$ cat src/rtl/exec_ctrl_pkg.sv
// Shared constants for the exec_ctrl sequencer: ALU opcodes, EXT subops,
// instruction field positions and the controller state encoding.
package exec_ctrl_pkg;

  localparam int DATA_W = 8;
  localparam int INSN_W = 16;

  // ALU opcodes carried in the op field; EXT selects the non-ALU group.
  localparam logic [2:0] OP_ADD = 3'd0;
  localparam logic [2:0] OP_SUB = 3'd1;
  localparam logic [2:0] OP_AND = 3'd2;
  localparam logic [2:0] OP_OR  = 3'd3;
  localparam logic [2:0] OP_XOR = 3'd4;
  localparam logic [2:0] OP_NOT = 3'd5;
  localparam logic [2:0] OP_LD  = 3'd6;
  localparam logic [2:0] OP_EXT = 3'd7;

  // EXT subops; SUB_NOP doubles as SKZ when the zero flag is built in.
  localparam logic [1:0] SUB_ST   = 2'd0;
  localparam logic [1:0] SUB_CLC  = 2'd1;
  localparam logic [1:0] SUB_NOP  = 2'd2;
  localparam logic [1:0] SUB_HALT = 2'd3;

  // Instruction field bit positions.
  localparam int F_OP_HI  = 15;
  localparam int F_OP_LO  = 13;
  localparam int F_I      = 12;
  localparam int F_CE     = 11;
  localparam int F_SUB_HI = 12;
  localparam int F_SUB_LO = 11;
  localparam int F_IDX_LO = 8;
  localparam int F_IMM_HI = 7;
  localparam int F_IMM_LO = 0;

  typedef enum logic [1:0] {
    ST_FETCH  = 2'd0,
    ST_DECODE = 2'd1,
    ST_EXEC   = 2'd2,
    ST_HALT   = 2'd3
  } state_t;

  // Only the arithmetic ops consume and produce carry.
  function automatic logic op_uses_carry(input logic [2:0] op);
    return (op == OP_ADD) || (op == OP_SUB);
  endfunction

endpackage

$ cat src/rtl/exec_ctrl_if.sv
// Bus bundle between exec_ctrl and its environment: instruction fetch
// handshake plus the registered operand/result path to the ALU.
interface exec_ctrl_if
  import exec_ctrl_pkg::*;
#(
  parameter int PC_W = 8
);
  logic [PC_W-1:0]   imem_addr;
  logic              imem_req;
  logic              imem_ack;
  logic [INSN_W-1:0] imem_data;
  logic [2:0]        alu_code;
  logic [DATA_W-1:0] alu_a;
  logic [DATA_W-1:0] alu_r;
  logic              alu_ci;
  logic              alu_co;
  logic [DATA_W-1:0] alu_out;

  // Controller side.
  modport master (
    output imem_addr, imem_req, alu_code, alu_a, alu_r, alu_ci,
    input  imem_ack, imem_data, alu_co, alu_out
  );

  // Memory / ALU side.
  modport slave (
    input  imem_addr, imem_req, alu_code, alu_a, alu_r, alu_ci,
    output imem_ack, imem_data, alu_co, alu_out
  );
endinterface

$ cat src/rtl/exec_regfile.sv
// Small register file: NREG x 8, one combinational read port, one
// synchronous write port, all entries cleared by synchronous reset.
module exec_regfile
  import exec_ctrl_pkg::*;
#(
  parameter  int NREG  = 8,
  localparam int IDX_W = $clog2(NREG)
) (
  input  logic              clk,
  input  logic              rst,
  input  logic              we,
  input  logic [IDX_W-1:0]  waddr,
  input  logic [DATA_W-1:0] wdata,
  input  logic [IDX_W-1:0]  raddr,
  output logic [DATA_W-1:0] rdata
);

  logic [DATA_W-1:0] r_mem [NREG];
  logic [NREG-1:0]   w_we_vec;

  // One-hot write enable per entry.
  for (genvar gi = 0; gi < NREG; gi++) begin : g_we
    assign w_we_vec[gi] = we && (waddr == IDX_W'(gi));
  end

  // Entry storage: clear on reset, otherwise take the write data when selected.
  always_ff @(posedge clk) begin
    for (int i = 0; i < NREG; i++) begin
      if (rst) begin
        r_mem[i] <= '0;
      end else if (w_we_vec[i]) begin
        r_mem[i] <= wdata;
      end
    end
  end

  assign rdata = r_mem[raddr];

endmodule

$ cat src/rtl/exec_ctrl.sv
// exec_ctrl: fetch/decode/execute sequencer that feeds a combinational ALU
// and writes its result back into the accumulator and carry flag.
// Optional build macro ZERO_FLAG_EN adds a zero flag output and turns the
// EXT NOP subop into SKZ (skip next instruction when zero is set).
module exec_ctrl
  import exec_ctrl_pkg::*;
#(
  parameter int PC_W = 8,
  parameter int NREG = 8
) (
  input  logic              clk,
  input  logic              rst,
  exec_ctrl_if.master       bus,
  output logic [DATA_W-1:0] acc,
  output logic              carry,
  output logic [PC_W-1:0]   pc,
`ifdef ZERO_FLAG_EN
  output logic              zero,
`endif
  output logic              halted
);

  localparam int IDX_W = $clog2(NREG);

  state_t            r_state;
  state_t            w_state_next;
  logic [INSN_W-1:0] r_ir;
  logic [PC_W-1:0]   r_pc;
  logic [DATA_W-1:0] r_acc;
  logic              r_carry;
  logic              r_req;
  logic [2:0]        r_alu_code;
  logic [DATA_W-1:0] r_alu_a;
  logic [DATA_W-1:0] r_alu_r;
  logic              r_alu_ci;
`ifdef ZERO_FLAG_EN
  logic              r_zero;
`endif

  logic [2:0]        w_op;
  logic [1:0]        w_sub;
  logic              w_use_imm;
  logic              w_carry_en;
  logic [IDX_W-1:0]  w_idx;
  logic [DATA_W-1:0] w_imm;
  logic              w_is_ext;
  logic              w_is_halt;
  logic              w_fetch_fire;
  logic              w_rf_we;
  logic [DATA_W-1:0] w_rf_rdata;

  // Instruction field decode from the held instruction register.
  assign w_op       = r_ir[F_OP_HI:F_OP_LO];
  assign w_sub      = r_ir[F_SUB_HI:F_SUB_LO];
  assign w_use_imm  = r_ir[F_I];
  assign w_carry_en = r_ir[F_CE];
  assign w_idx      = r_ir[F_IDX_LO +: IDX_W];
  assign w_imm      = r_ir[F_IMM_HI:F_IMM_LO];
  assign w_is_ext   = (w_op == OP_EXT);
  assign w_is_halt  = w_is_ext && (w_sub == SUB_HALT);

  // A fetch completes only when our own request is up; acks otherwise ignored.
  assign w_fetch_fire = (r_state == ST_FETCH) && r_req && bus.imem_ack;

  // ST commits in EXEC so the following DECODE already reads the new value.
  assign w_rf_we = (r_state == ST_EXEC) && w_is_ext && (w_sub == SUB_ST);

  exec_regfile #(
    .NREG (NREG)
  ) u_regfile (
    .clk   (clk),
    .rst   (rst),
    .we    (w_rf_we),
    .waddr (w_idx),
    .wdata (r_acc),
    .raddr (w_idx),
    .rdata (w_rf_rdata)
  );

  // State register.
  always_ff @(posedge clk) begin
    if (rst) begin
      r_state <= ST_FETCH;
    end else begin
      r_state <= w_state_next;
    end
  end

  // Next-state logic: FETCH waits for ack, HALT is terminal until reset.
  always_comb begin
    w_state_next = r_state;
    case (r_state)
      ST_FETCH:  if (w_fetch_fire) w_state_next = ST_DECODE;
      ST_DECODE: w_state_next = ST_EXEC;
      ST_EXEC:   w_state_next = w_is_halt ? ST_HALT : ST_FETCH;
      ST_HALT:   w_state_next = ST_HALT;
      default:   w_state_next = ST_FETCH;
    endcase
  end

  // Datapath: fetch capture, operand staging for the ALU, and write-back.
  always_ff @(posedge clk) begin
    if (rst) begin
      r_ir       <= '0;
      r_pc       <= '0;
      r_acc      <= '0;
      r_carry    <= 1'b0;
      r_req      <= 1'b0;
      r_alu_code <= '0;
      r_alu_a    <= '0;
      r_alu_r    <= '0;
      r_alu_ci   <= 1'b0;
`ifdef ZERO_FLAG_EN
      r_zero     <= 1'b0;
`endif
    end else begin
      case (r_state)
        ST_FETCH: begin
          if (w_fetch_fire) begin
            r_ir  <= bus.imem_data;
            r_pc  <= r_pc + PC_W'(1);
            r_req <= 1'b0;
          end else begin
            // First FETCH cycle after reset raises the request here.
            r_req <= 1'b1;
          end
        end
        ST_DECODE: begin
          r_alu_code <= w_op;
          r_alu_a    <= r_acc;
          r_alu_r    <= w_use_imm ? w_imm : w_rf_rdata;
          r_alu_ci   <= w_carry_en && r_carry && op_uses_carry(w_op);
        end
        ST_EXEC: begin
          if (!w_is_ext) begin
            r_acc <= bus.alu_out;
            if (op_uses_carry(w_op)) begin
              r_carry <= bus.alu_co;
            end
`ifdef ZERO_FLAG_EN
            r_zero <= (bus.alu_out == '0);
`endif
          end else begin
            case (w_sub)
              SUB_CLC: r_carry <= 1'b0;
`ifdef ZERO_FLAG_EN
              SUB_NOP: if (r_zero) r_pc <= r_pc + PC_W'(1);
`endif
              default: ;
            endcase
          end
          // Request the next instruction straight away unless halting.
          r_req <= !w_is_halt;
        end
        default: r_req <= 1'b0;
      endcase
    end
  end

  assign bus.imem_addr = r_pc;
  assign bus.imem_req  = r_req;
  assign bus.alu_code  = r_alu_code;
  assign bus.alu_a     = r_alu_a;
  assign bus.alu_r     = r_alu_r;
  assign bus.alu_ci    = r_alu_ci;

  assign acc    = r_acc;
  assign carry  = r_carry;
  assign pc     = r_pc;
  assign halted = (r_state == ST_HALT);
`ifdef ZERO_FLAG_EN
  assign zero   = r_zero;
`endif

endmodule

$ cat src/flat_wrapper.sv
// flat-port wrapper written by rule: the top's interface ports become plain ports
module exec_ctrl_flat import exec_ctrl_pkg::*;
#(
  parameter int PC_W = 8,
  parameter int NREG = 8
)
  (clk, rst, acc, carry, pc, halted, bus_imem_addr, bus_imem_req, bus_alu_code, bus_alu_a, bus_alu_r, bus_alu_ci, bus_imem_ack, bus_imem_data, bus_alu_co, bus_alu_out);
  exec_ctrl_if #(.PC_W(PC_W)) bus_i ();
  input  logic clk;
  input  logic rst;
  output logic [DATA_W-1:0] acc;
  output logic carry;
  output logic [PC_W-1:0] pc;
  output logic halted;
  output wire logic [$bits(bus_i.imem_addr)-1:0] bus_imem_addr;
  output wire logic [$bits(bus_i.imem_req)-1:0] bus_imem_req;
  output wire logic [$bits(bus_i.alu_code)-1:0] bus_alu_code;
  output wire logic [$bits(bus_i.alu_a)-1:0] bus_alu_a;
  output wire logic [$bits(bus_i.alu_r)-1:0] bus_alu_r;
  output wire logic [$bits(bus_i.alu_ci)-1:0] bus_alu_ci;
  input wire logic [$bits(bus_i.imem_ack)-1:0] bus_imem_ack;
  input wire logic [$bits(bus_i.imem_data)-1:0] bus_imem_data;
  input wire logic [$bits(bus_i.alu_co)-1:0] bus_alu_co;
  input wire logic [$bits(bus_i.alu_out)-1:0] bus_alu_out;
  assign bus_imem_addr = bus_i.imem_addr;
  assign bus_imem_req = bus_i.imem_req;
  assign bus_alu_code = bus_i.alu_code;
  assign bus_alu_a = bus_i.alu_a;
  assign bus_alu_r = bus_i.alu_r;
  assign bus_alu_ci = bus_i.alu_ci;
  assign bus_i.imem_ack = bus_imem_ack;
  assign bus_i.imem_data = bus_imem_data;
  assign bus_i.alu_co = bus_alu_co;
  assign bus_i.alu_out = bus_alu_out;
  exec_ctrl #(.PC_W(PC_W), .NREG(NREG)) u_core (.clk(clk), .rst(rst), .bus(bus_i), .acc(acc), .carry(carry), .pc(pc), .halted(halted));
endmodule
$ cat config.mk
export PLATFORM = ihp-sg13g2
export DESIGN_NAME = exec_ctrl_flat
export DESIGN_NICKNAME = d
export VERILOG_FILES = /design/src/rtl/exec_ctrl_pkg.sv /design/src/rtl/exec_ctrl_if.sv /design/src/rtl/exec_regfile.sv /design/src/rtl/exec_ctrl.sv /design/src/flat_wrapper.sv
export SDC_FILE = /design/constraint.sdc
export NUM_CORES = 1
export LEC_CHECK = 0
export BUFFER_PORTS_ARGS = -buffer_cell sg13g2_buf_1
export CAP_MARGIN = 20
export CORE_AREA = 24 24 204 207
export CTS_CLUSTER_DIAMETER = 40
export CTS_CLUSTER_SIZE = 7
export DETAILED_ROUTE_END_ITERATION = 7
export DIE_AREA = 0 0 228 231
export SETUP_SLACK_MARGIN = 0.02
export SYNTH_ARGS = -nofsm -noshare
export SYNTH_HDL_FRONTEND = slang
export SYNTH_SLANG_ARGS = --single-unit
$ cat constraint.sdc
create_clock -name clk -period 2.9 [get_ports clk]
set_clock_uncertainty 0.15 [all_clocks]
set_input_delay 0.435 -clock clk [delete_from_list [all_inputs] [get_ports clk]]
set_output_delay 0.435 -clock clk [all_outputs]
set_load 0.1 [all_outputs]
# Word-level counts from Yosys, hierarchy flattened
# Memory sizes are Yosys's and may differ from the RTL's. A register that Yosys moved wholly into a read port is not among the register bits.
# Cells that the tools add are included.
[word_totals]
memories = 1
out_inout_bits = 47
rom_bits = 0
latchBits = 0
regBits = 56
mem_bits_rw = 64
[memory_table]
columns = ["memory", "words", "word_bits", "read_ports", "rd_clocked_by_memory_dff", "write_ports", "line_no", "text"]
rows = [
  ["u_core.u_regfile.r_mem", 8, 8, 1, 1, 8, "exec_regfile.sv:18", "logic [DATA_W-1:0] r_mem [NREG];"],
]
[op_classes]
magnitude_cmp = 0
reduce_logical = 25
n_addsub = 1
n_mux = 45
eq_ne = 16
bitwise = 9
mul = 0
shifts = 0
n_div = 0
[op_table]
columns = ["operator", "n"]
rows = [
  ["8-bit two-way mux", 9],
  ["1-bit two-way mux", 30],
  ["3-bit equality test, second input constant", 5],
  ["1-bit logical AND", 15],
  ["8-bit by 1-bit adder with 8-bit output, second input constant", 1],
  ["1-bit OR", 8],
  ["2-bit case mux with 4 select lines", 1],
  ["2-bit equality test, second input constant", 3],
  ["3-bit by 1-bit equality test with 1-bit output, second input constant", 2],
  ["3-bit by 2-bit equality test with 1-bit output, second input constant", 2],
  ["3-bit logical NOT", 2],
  ["3-bit two-way mux", 2],
  ["2-bit by 1-bit equality test with 1-bit output, second input constant", 2],
  ["2-bit logical NOT", 2],
  ["2-bit two-way mux", 2],
  ["2-bit AND reduction", 2],
  ["1-bit case mux with 3 select lines", 1],
  ["3-bit AND reduction", 1],
  ["2-bit by 1-bit != test with 1-bit output, second input constant", 1],
  ["2-bit != test, second input constant", 1],
  ["2-bit nonzero test", 1],
  ["1-bit logical NOT", 1],
  ["1-bit logical OR", 1],
  ["1-bit inverter", 1],
]

# Logic depth before layout (Yosys ltp)
# Gate-level depths: netlist of the first run.
[depth]
word_depth = 8
ltp_mapped = 8

# Modules after synthesis
# A second synthesis of the first run with hierarchy kept.
[unflattened]
hier_cells = 502
hier_area_um2 = 10577.2
[by_module_without_submodules]
columns = ["mod", "instances", "area_per_inst_um2", "seq_area_each_um2", "cells_per_inst"]
rows = [
  ["exec_regfile", 1, 5924.0, 3135.3, 243],
  ["exec_ctrl", 1, 4653.2, 2743.4, 259],
]

# Worst setup path before layout of the first run
# Ideal clock, no wire load.
[synth_timing]
path_kind = "input port to flip-flop"
start = "in rst"
end = "mem u_core.u_regfile.r_mem[7][0]"
path_slack_ns = 1.366
setup_ns = 0.122
cell_stages = 6
path_buffers = 2
required_time_ns = 2.628
arrival_ns = 1.261
path_cell_list = "buf_4 > nor3_1 > nand4_1 > nor2_1 > buf_8 > mux2_1"
[synth_lines]
columns = ["element", "line_no", "text"]
rows = [
  ["start, declared", "flat_wrapper.sv:10", "input logic rst;"],
  ["end, declared", "exec_regfile.sv:18", ""],
]

==> results of run 1 <==
## critical path, cell delays in order (launching register included)
cell and delay (ns):
dfrbpq_1 0.23, nor2b_2 0.23, nand4_1 0.34, nor3_2 0.46
mux2_1 0.25
## power by group through the flow
stage / Sequential, W / Combinational [W] / Clock [W]
after global routing: 0.00234 / 0.000181 / 0.00241
after global placement: 0.00236 / 0.000159 / 0
after floorplan: 0.00237 / 0.0000973 / 0
final: 0.00234 / 0.000161 / 0.00230
after detailed placement: 0.00236 / 0.000160 / 0
after CTS: 0.00234 / 0.000161 / 0.00231
## logic make-up after synthesis
kind of cell,synth area share
flip-flops,0.5431
multiplexers,0.1177
AO/OA/AOI/OAI,0.08504
AND/OR/NAND/NOR,0.1854
buffers and inverters,0.05756
XOR/XNOR,0.01047
other,0.0006541
## layout make-up
cell class                      instances  area share
Tie cell                              123     0.06468
Timing Repair Buffer                  122     0.06415
Clock inverter                          5    0.001972
Sequential cell                       123      0.4366
Clock buffer                           49      0.1090
Inverter                                8    0.003155
Multi-Input combinational cell        415      0.3205
## path summary, 6_finish.rpt
path / start / end / slack (ns) / depth (start not counted)
worst max-delay path: u_core.r_state[1]$_SDFFE_PP0P_ / u_core.u_regfile.r_mem[3][4]$_SDFFCE_PN0P_ / 1.13 / 4
worst min-delay path: bus_imem_data[15] / u_core.r_ir[15]$_SDFFE_PP0P_ / 0.09 / 3
worst min register to register: u_core.bus.alu_a[3]$_SDFFE_PP0P_ / u_core.bus.alu_a[3]$_SDFFE_PP0P_ / 0.14 / 2
worst max register to register: u_core.r_state[1]$_SDFFE_PP0P_ / u_core.u_regfile.r_mem[3][4]$_SDFFCE_PN0P_ / 1.13 / 4
## per-layer routing
layer / share of wire / GRT usage
Metal5: 0 / 0
Metal4: 0.018 / 0
Metal2: 0.53 / 0.1341
Metal3: 0.45 / 0.09575
## sequential cells by signal, summed over array words and instances (netlist names), named ones only
| signal | cells |
|---|---|
| u_core.u_regfile.r_mem | 64 |
| u_core.bus.alu_a | 8 |
| u_core.bus.imem_req | 1 |
| u_core.r_ir | 16 |
| u_core.bus.imem_addr | 8 |
| u_core.bus.alu_r | 8 |
| u_core.bus.alu_ci | 1 |
| u_core.carry | 1 |
| u_core.bus.alu_code | 3 |
| u_core.acc | 8 |
| u_core.r_state | 2 |
## Yosys cell counts, drive strengths merged
master / count / area [sq um]
a21o: 8 / 101.6
a21oi: 56 / 508.0
a221oi: 8 / 116.1
and2: 3 / 27.22
and3: 1 / 12.70
and4: 1 / 14.52
buf: 65 / 595.1
dfrbpq: 123 / 6026
inv: 8 / 43.55
mux2: 72 / 1306
nand2: 84 / 609.6
nand2b: 26 / 235.9
nand3: 16 / 145.2
nand3b: 2 / 25.40
nand4: 5 / 54.43
nor2: 12 / 87.09
nor2b: 69 / 629.6
nor3: 14 / 148.8
nor4: 5 / 54.43
o21ai: 24 / 217.7
or3: 1 / 12.70
tiehi: 1 / 7.258
xnor2: 8 / 116.1
## metrics by stage
stage	cells	total power (W)
CTS	845	0.004815
global placement	791	0.002516
finish	845	0.004796
detailed placement	791	0.002517
floorplan	734	0.002472
global route	845	0.004931
==> impl_metrics.py, run 1 <==
metrics = {
    "sta": {
        "setup_ws_ns": 1.127,
        "fmax_mhz": 564.1,
        "finalMaxSlewViolations": 0,
        "fin_hold_ws_ns": 0.08607,
        "grt_setup_unrepaired": "no",
        "setup_tns_ns": 0,
        "tightest_slew_ns": 0.6051,
        "setup_viol": 0,
        "drv_fanout": 1,
        "relSlewSlack": 0.7587,
        "finalHoldViolCount": 0,
        "finalCritPeriodShare": 0.6113,
        "fin_crit_ns": 1.773,
    },
    "clock_network": {
        "cts_root_buffer": "buf_8",
        "cts.htree.levels": 5,
        "cts.clk_slew.worst_paths_ns": 0.02,
        "clock-sinks": 123,
        "cts_tree": "built",
        "clk_latency_ns": 0.36,
        "clock_path_buffers": 3,
        "cts_resized": 0,
        "postCtsHoldBufs": 0,
        "cts-buffers-inserted": 49,
        "cts_setup_buffers": 0,
    },
    "worst_setup_path": {
        "cp.arrival_ns": 1.87,
        "crit_type": "flip-flop to flip-flop",
        "crit_fanout": 8,
        "end_kind": "flip-flop",
        "crit_required_ns": 2.99,
        "cp-start-kind": "flip-flop",
    },
    "synth": {
        "synthCells": 612,
        "synth-seq-area-share": 0.5431,
        "netlist-cell-type-count": 28,
        "netlist_area_sq_um": 11100,
        "ys_warn_count": 1,
        "avgSynthCellArea_sq_um": 18.13,
        "yosys_register_bits": 123,
    },
    "grt": {
        "track_usage": 0.05664,
        "grt_pass1_vias": 4923,
        "grt_max_degree": 17,
        "grt_pass1_wl_microns": 33750,
        "overflow": 0,
        "antenna_found_initial": 0,
    },
    "floorplanning": {
        "coreArea_sq_um": 31980,
        "die_h_microns": 231,
        "num_io_pins": 75,
        "initial_core_util": 0.3470,
        "taps": 0,
        "dieArea_sq_um": 52670,
        "rows": 47,
        "die_w_microns": 228,
    },
    "pwr": {
        "ir_drop_mv": 10.75,
        "power_switching_w": 0.0007937,
        "leakage_nw": 1209,
        "intPower_w": 0.004001,
        "comb_power_share": 0.034,
        "powerDensity_nw_per_um2": 347.5,
        "pwr-share-clk": 0.479,
        "power_frac_seq": 0.488,
        "p_sw_frac": 0.1655,
    },
    "layout": {
        "layout.nets": 870,
        "fin_area_sq_um": 13800,
        "area.sequential_sq_um": 6026,
        "fillers": 1921,
        "diodes": 0,
        "drive_gt1_frac": 0.06272,
        "post-route-util": 0.4316,
        "final_cell_mix": "123 x dfrbpq_1, 123 x tiehi, 122 x buf_1",
        "multiInputGateArea_sq_um": 4424,
        "area_delta_synth_final_pct": 24.40,
    },
    "placement": {
        "dp_hpwl_microns": 16210,
        "io_buffers": 74,
        "post_dp_cell_area_sq_um": 12270,
        "gp_congestion": 0.5126,
        "dpl_worst_slack_ns": 0.8782,
    },
    "status": {
        "violations": "fanout limit",
        "status": "finished with violations",
    },
    "routing": {
        "drc_errors": 0,
        "route.metal3.wl_microns": 9794,
        "wl_microns": 21650,
        "metal2_length_microns": 11470,
        "drtAntennaViolNets": 0,
        "wl_per_cell_microns": 25.62,
        "dr_total_vias": 4536,
        "dr.first_iter.drc_count": 137,
        "first_pass_iters": 4,
        "wl_metal4_microns": 387,
        "vias_per_cell": 5.368,
    },
    "worst_hold_path": {
        "min_path_type": "input pin to flip-flop",
    },
    "flow_run": {
        "max_cap_viol_count": 0,
    },
}
Note: power is estimated with default switching activity, not from simulation.
==> run 2: changes to the inputs <==
==> constraint.sdc (replaced) <==
create_clock -name clk -period 1.6 [get_ports clk]
set_clock_uncertainty 0.15 [all_clocks]
set_input_delay 0.24 -clock clk [delete_from_list [all_inputs] [get_ports clk]]
set_output_delay 0.24 -clock clk [all_outputs]
set_load 0.1 [all_outputs]
==> run 2 against run 1 <==
The run still ends with fanout limit unresolved. First-iteration DRC count decreased by 2.9%. Die area unchanged. Total power increased by 82%. Sequential power increased by 81%. Utilization increased by 2.1 points. Final area increased by 4.8%. Maximum frequency increased by 25%. Largest cell class unchanged. Critical path type unchanged. Clock power increased by 80%. Via count increased by 5.2%. Worst hold slack improved by 0.027 ns. Largest power group unchanged. Count of clock-buffer cells in the layout unchanged.
==> impl_metrics.py, run 2 (same netlist as run 1, synthesis figures left out) <==
metrics = {
    "status": {
        "status": "finished with violations",
        "violations": "fanout limit",
    },
    "layout": {
        "largest_register_ffs": 64,
        "largest_register": "u_core.u_regfile.r_mem",
        "layout.nets": 912,
        "area_delta_synth_final_pct": 30.32,
        "top_regs": "u_core.u_regfile.r_mem x64, u_core.r_ir x16",
        "final_cell_mix": "123 x dfrbpq_1, 123 x tiehi, 117 x buf_1",
        "diodes": 0,
        "drive_gt1_frac": 0.08455,
    },
    "clock_network": {
        "cts.clk_slew.worst_paths_ns": 0.02,
        "cts.htree.levels": 5,
        "cts_root_buffer": "buf_8",
        "cts_resized": 0,
        "cts_tree": "built",
        "clk_latency_ns": 0.37,
        "clock-sinks": 123,
        "clock_path_buffers": 3,
        "cts_setup_buffers": 0,
        "cts-buffers-inserted": 49,
    },
    "worst_setup_path": {
        "endpoint": "u_core.u_regfile.r_mem[1][0]$_SDFFCE_PN0P_",
        "timing.rr.start": "u_core.r_state[1]$_SDFFE_PP0P_",
        "end_kind": "flip-flop",
        "crit_start": "u_core.r_state[1]$_SDFFE_PP0P_",
        "cp.arrival_ns": 1.52,
        "cp-start-kind": "flip-flop",
        "reg2reg_to": "u_core.u_regfile.r_mem[1][0]$_SDFFCE_PN0P_",
        "crit_fanout": 8,
        "crit_type": "flip-flop to flip-flop",
        "r2r_slack_ns": 0.18,
        "crit_required_ns": 1.70,
        "rr_worst_depth": 6,
    },
    "grt": {
        "grt_pass1_vias": 5138,
        "grt_max_degree": 17,
        "antenna_found_initial": 0,
        "track_usage": 0.05905,
        "grt_pass1_wl_microns": 35390,
        "overflow": 0,
    },
    "sta": {
        "setup_tns_ns": 0,
        "fin_crit_ns": 1.421,
        "finalCritPeriodShare": 0.8883,
        "fin_hold_ws_ns": 0.1131,
        "setup_viol": 0,
        "tightest_slew_ns": 0.4463,
        "finalHoldViolCount": 0,
        "grt_setup_unrepaired": "no",
        "finalMaxSlewViolations": 0,
        "relSlewSlack": 0.8220,
        "fmax_mhz": 703.6,
        "drv_fanout": 1,
    },
    "pwr": {
        "power_switching_w": 0.001428,
        "comb_power_share": 0.040,
        "ir_drop_mv": 10.72,
        "p_sw_frac": 0.1637,
        "power_w": 0.008727,
        "pwr-share-clk": 0.474,
        "powerDensity_nw_per_um2": 603.6,
        "intPower_w": 0.007297,
        "power_frac_seq": 0.486,
        "leakage_nw": 1184,
    },
    "routing": {
        "dr_total_vias": 4771,
        "vias_per_cell": 5.379,
        "dr.first_iter.drc_count": 133,
        "wl_per_cell_microns": 25.53,
        "first_pass_iters": 4,
        "drtAntennaViolNets": 0,
        "wl_microns": 22650,
        "drc_errors": 0,
    },
    "floorplanning": {
        "num_io_pins": 75,
        "die_h_microns": 231,
        "taps": 0,
        "coreArea_sq_um": 31980,
        "initial_core_util": 0.3470,
        "rows": 47,
        "dieArea_sq_um": 52670,
        "die_w_microns": 228,
    },
    "placement": {
        "dp_hpwl_microns": 16840,
        "gp_congestion": 0.5029,
        "io_buffers": 74,
    },
    "worst_hold_path": {
        "min_path_type": "input pin to flip-flop",
    },
    "flow_run": {
        "max_cap_viol_count": 0,
    },
}
run 2: cell types whose count changed in the layout (fill, tap and decap cells not counted), sizes merged:
cell         change
buf             +17
dlygate4sd3     +25
run 2: metal layers:
layer / up-vias / global-route usage / routed length [microns]
Metal5: - / 0 / 2
Metal3: 67 / 0.09732 / 9922
Metal4: 2 / 0 / 448
Metal1: 2574 / - / -
Metal2: 2128 / 0.1430 / 12270
run 2: what timing repair did:
item                                   in CTS  in global routing
setup endpoints to repair                   0                  0
endpoints found under the hold margin      28                  0
hold buffers                               25                  0
run 2: layout make-up:
cell class	instances	area, sq um
Fill cell	1864	17520
Sequential cell	123	6026
Timing Repair Buffer	164	1542
Tie cell	123	892.7
Inverter	8	43.55
Clock buffer	49	1504
Clock inverter	5	27.22
Multi-Input combinational cell	415	4424
run 2: worst min path at each step:
stage	slack [ns]	depth (start not counted)	endpoint	startpoint
final	0.11	4	u_core.u_regfile.r_mem[2][7]$_SDFFCE_PN0P_	rst
after global placement	0.13	2	u_core.r_ir[2]$_SDFFE_PP0P_	u_core.r_ir[2]$_SDFFE_PP0P_
after CTS	0.1	4	u_core.bus.imem_req$_SDFFE_PP0N_	bus_imem_ack
after detailed placement	0.14	2	u_core.r_ir[2]$_SDFFE_PP0P_	u_core.r_ir[2]$_SDFFE_PP0P_
after floorplan	0.13	2	u_core.r_ir[0]$_SDFFE_PP0P_	u_core.r_ir[0]$_SDFFE_PP0P_
after global routing	0.10	4	u_core.u_regfile.r_mem[2][7]$_SDFFCE_PN0P_	rst
run 2: critical path, cell delays in order (launching register included):
cell and delay (ns):
dfrbpq_1 0.23, nor2b_2 0.23, nand4_1 0.13, buf_1 0.14, nor3_2 0.09, buf_4 0.15, mux2_1 0.17
run 2: power groups by stage:
stage          Sequential (W)  Combinational (W)  Clock, W
2_1_floorplan         0.00430           0.000176         0
3_3_place_gp          0.00427           0.000302         0
3_5_place_dp          0.00427           0.000303         0
4_1_cts               0.00424           0.000341   0.00418
5_1_grt               0.00424           0.000383   0.00434
6_report              0.00424           0.000346   0.00414
run 2: through the flow:
stage / utilization / area, sq um / setup WS [ns] / cells
detailed placement: 0.3915 / 12520 / 0.08985 / 808
finish: 0.4521 / 14460 / 0.1787 / 887
floorplan: - / 11980 / 0.1730 / 734
global placement: 0.3915 / 12520 / 0.09838 / 808
CTS: 0.4521 / 14460 / 0.1628 / 887
global route: 0.4521 / 14460 / 0.06133 / 887
==> run 3: changes to the inputs <==
--- a/config.mk
+++ b/config.mk
@@ -7,11 +7,11 @@
 export LEC_CHECK = 0
 export BUFFER_PORTS_ARGS = -buffer_cell sg13g2_buf_1
 export CAP_MARGIN = 20
-export CORE_AREA = 24 24 204 207
+export CORE_AREA = 24 24 185 228
 export CTS_CLUSTER_DIAMETER = 40
 export CTS_CLUSTER_SIZE = 7
 export DETAILED_ROUTE_END_ITERATION = 7
-export DIE_AREA = 0 0 228 231
+export DIE_AREA = 0 0 209 252
 export SETUP_SLACK_MARGIN = 0.02
 export SYNTH_ARGS = -nofsm -noshare
 export SYNTH_HDL_FRONTEND = slang
==> run 3 against run 2 <==
The run still ends with fanout limit unresolved. Final area is 0.35% lower. Die area is the same. Sequential share of layout area increased by 0.15 points. Clock power barely moved. Non-clock buffer count grew 3.
==> impl_metrics.py, run 3 (same netlist as run 1, synthesis figures left out) <==
metrics = {
    "sta": {
        "finalCritPeriodShare": 0.9074,
        "fmax_mhz": 688.8,
        "relSlewSlack": 0.8207,
        "finalMaxSlewViolations": 0,
        "drv_fanout": 1,
        "fin_crit_ns": 1.452,
        "grt_setup_unrepaired": "no",
        "setup_viol": 0,
        "finalHoldViolCount": 0,
        "setup_tns_ns": 0,
        "tightest_slew_ns": 0.4496,
    },
    "pwr": {
        "p_sw_frac": 0.1628,
        "comb_power_share": 0.039,
        "powerDensity_nw_per_um2": 604.6,
        "ir_drop_mv": 3.768,
        "power_frac_seq": 0.487,
        "power_switching_w": 0.001418,
        "leakage_nw": 1199,
        "intPower_w": 0.007292,
        "pwr-share-clk": 0.474,
    },
    "grt": {
        "grt_pass1_wl_microns": 33880,
        "antenna_found_initial": 0,
        "overflow": 0,
        "track_usage": 0.05612,
        "grt_max_degree": 17,
        "grt_pass1_vias": 5034,
    },
    "clock_network": {
        "clock-sinks": 123,
        "cts-buffers-inserted": 49,
        "clock_path_buffers": 3,
        "cts_setup_buffers": 0,
        "cts.clk_slew.worst_paths_ns": 0.02,
        "cts_tree": "built",
        "cts_root_buffer": "buf_8",
        "cts.htree.levels": 5,
        "clk_latency_ns": 0.36,
    },
    "worst_setup_path": {
        "crit_required_ns": 1.21,
        "crit_type": "flip-flop to output pin",
        "cp-start-kind": "flip-flop",
        "timing.rr.start": "u_core.r_ir[14]$_SDFFE_PP0P_",
        "r2r_slack_ns": 0.18,
        "cp.arrival_ns": 1.06,
        "reg2reg_to": "u_core.u_regfile.r_mem[5][3]$_SDFFCE_PN0P_",
        "cp_slowest_cell": "dfrbpq_1",
        "cp_cell_sequence": "buf_2, and2_1, buf_4",
        "rr_worst_depth": 6,
        "crit_path_max_incr_delay_ns": 0.25,
        "end_kind": "output pin",
        "crit_fanout": 8,
    },
    "floorplanning": {
        "num_io_pins": 75,
        "die_h_microns": 252,
        "coreArea_sq_um": 32210,
        "taps": 0,
        "dieArea_sq_um": 52670,
        "rows": 53,
        "initial_core_util": 0.3444,
        "die_w_microns": 209,
    },
    "layout": {
        "final_cell_mix": "124 x buf_1, 123 x dfrbpq_1, 123 x tiehi",
        "multiInputGateArea_sq_um": 4424,
        "diodes": 0,
        "largest_register": "u_core.u_regfile.r_mem",
        "fillers": 1892,
        "top_regs": "u_core.u_regfile.r_mem x64, u_core.r_ir x16",
        "layout_commonest_cell": "buf_1",
        "drive_gt1_frac": 0.07978,
        "layout.nets": 915,
        "post-route-util": 0.4473,
        "area_delta_synth_final_pct": 29.86,
        "largest_register_ffs": 64,
        "area.sequential_sq_um": 6026,
    },
    "flow_run": {
        "max_cap_viol_count": 0,
    },
    "worst_hold_path": {
        "worstHoldPathCells": 5,
        "hold_path_end": "u_core.r_state[0]$_SDFFE_PP0P_",
        "min_from": "bus_imem_ack",
        "min_path_type": "input pin to flip-flop",
    },
    "placement": {
        "io_buffers": 74,
        "gp_congestion": 0.5079,
        "dp_hpwl_microns": 16170,
    },
    "routing": {
        "first_pass_iters": 4,
        "dr_total_vias": 4699,
        "drc_errors": 0,
        "vias_per_cell": 5.280,
        "dr.first_iter.drc_count": 187,
        "wl_per_cell_microns": 24.60,
        "wl_microns": 21890,
        "drtAntennaViolNets": 0,
    },
    "status": {
        "status": "finished with violations",
        "violations": "fanout limit",
    },
}
[run 3: cell count changes in the layout (fill, tap and decap cells not counted), sizes merged]
cell	change
buf	+3
[run 3: worst max path at each step]
stage                                          start                                          to  slack (ns)
detailed placement                               rst  u_core.u_regfile.r_mem[5][3]$_SDFFCE_PN0P_        0.17
finish                u_core.r_state[0]$_SDFFE_PP0P_                                      halted        0.15
CTS                   u_core.r_state[0]$_SDFFE_PP0P_                                      halted        0.03
global placement                                 rst  u_core.u_regfile.r_mem[5][3]$_SDFFCE_PN0P_        0.16
floorplan           u_core.bus.imem_req$_SDFFE_PP0N_                                   flip-flop        0.17
global route          u_core.r_state[0]$_SDFFE_PP0P_                                      halted        0.06
[run 3: cell type report]
type                       count  area share
multi-input combinational    415      0.3070
clock buffer                  49      0.1044
inverter                       8    0.003022
sequential                   123      0.4182
tie                          123     0.06196
clock inverter                 5    0.001889
timing repair buffer         167      0.1035
[run 3: metrics by stage]
step | total power (W) | cells | hold slack (ns) | setup WS, ns | area [sq um]
global route | 0.008939 | 890 | 0.07065 | 0.05893 | 14410
global placement | 0.004569 | 811 | 0.1355 | 0.1610 | 12460
floorplan | 0.004481 | 734 | 0.1277 | 0.1730 | 11980
detailed placement | 0.004572 | 811 | 0.1428 | 0.1712 | 12460
CTS | 0.008743 | 890 | 0.05615 | 0.03049 | 14400
finish | 0.008711 | 890 | 0.07494 | 0.1482 | 14410
[run 3: power groups by stage]
stage               clock (W)  combinational, W  sequential, W
floorplan                   0          0.000176        0.00430
global placement            0          0.000298        0.00427
detailed placement          0          0.000299        0.00427
CTS                   0.00416          0.000338        0.00424
global route          0.00432          0.000379        0.00424
finish                0.00413          0.000343        0.00424
[run 3: timing repair]
action,in CTS,in global routing
hold buffers,25,0
endpoints found under the hold margin,28,0
resized for setup,0,2
setup endpoints to repair,0,1
[run 3: routing by layer]
layer / up-vias / GRT usage / wire (microns)
Metal1: 2583 / - / -
Metal2: 2061 / 0.1468 / 12620
Metal3: 55 / 0.08380 / 8854
Metal5: - / 0 / 0
Metal4: 0 / 0.0004892 / 419
[run 3: worst max-delay path: cells and delay by family, from the launching register on]
kind          cells  cell delay (ns)
simple gates      1             0.12
flops             1             0.25
buf+inv           2             0.32
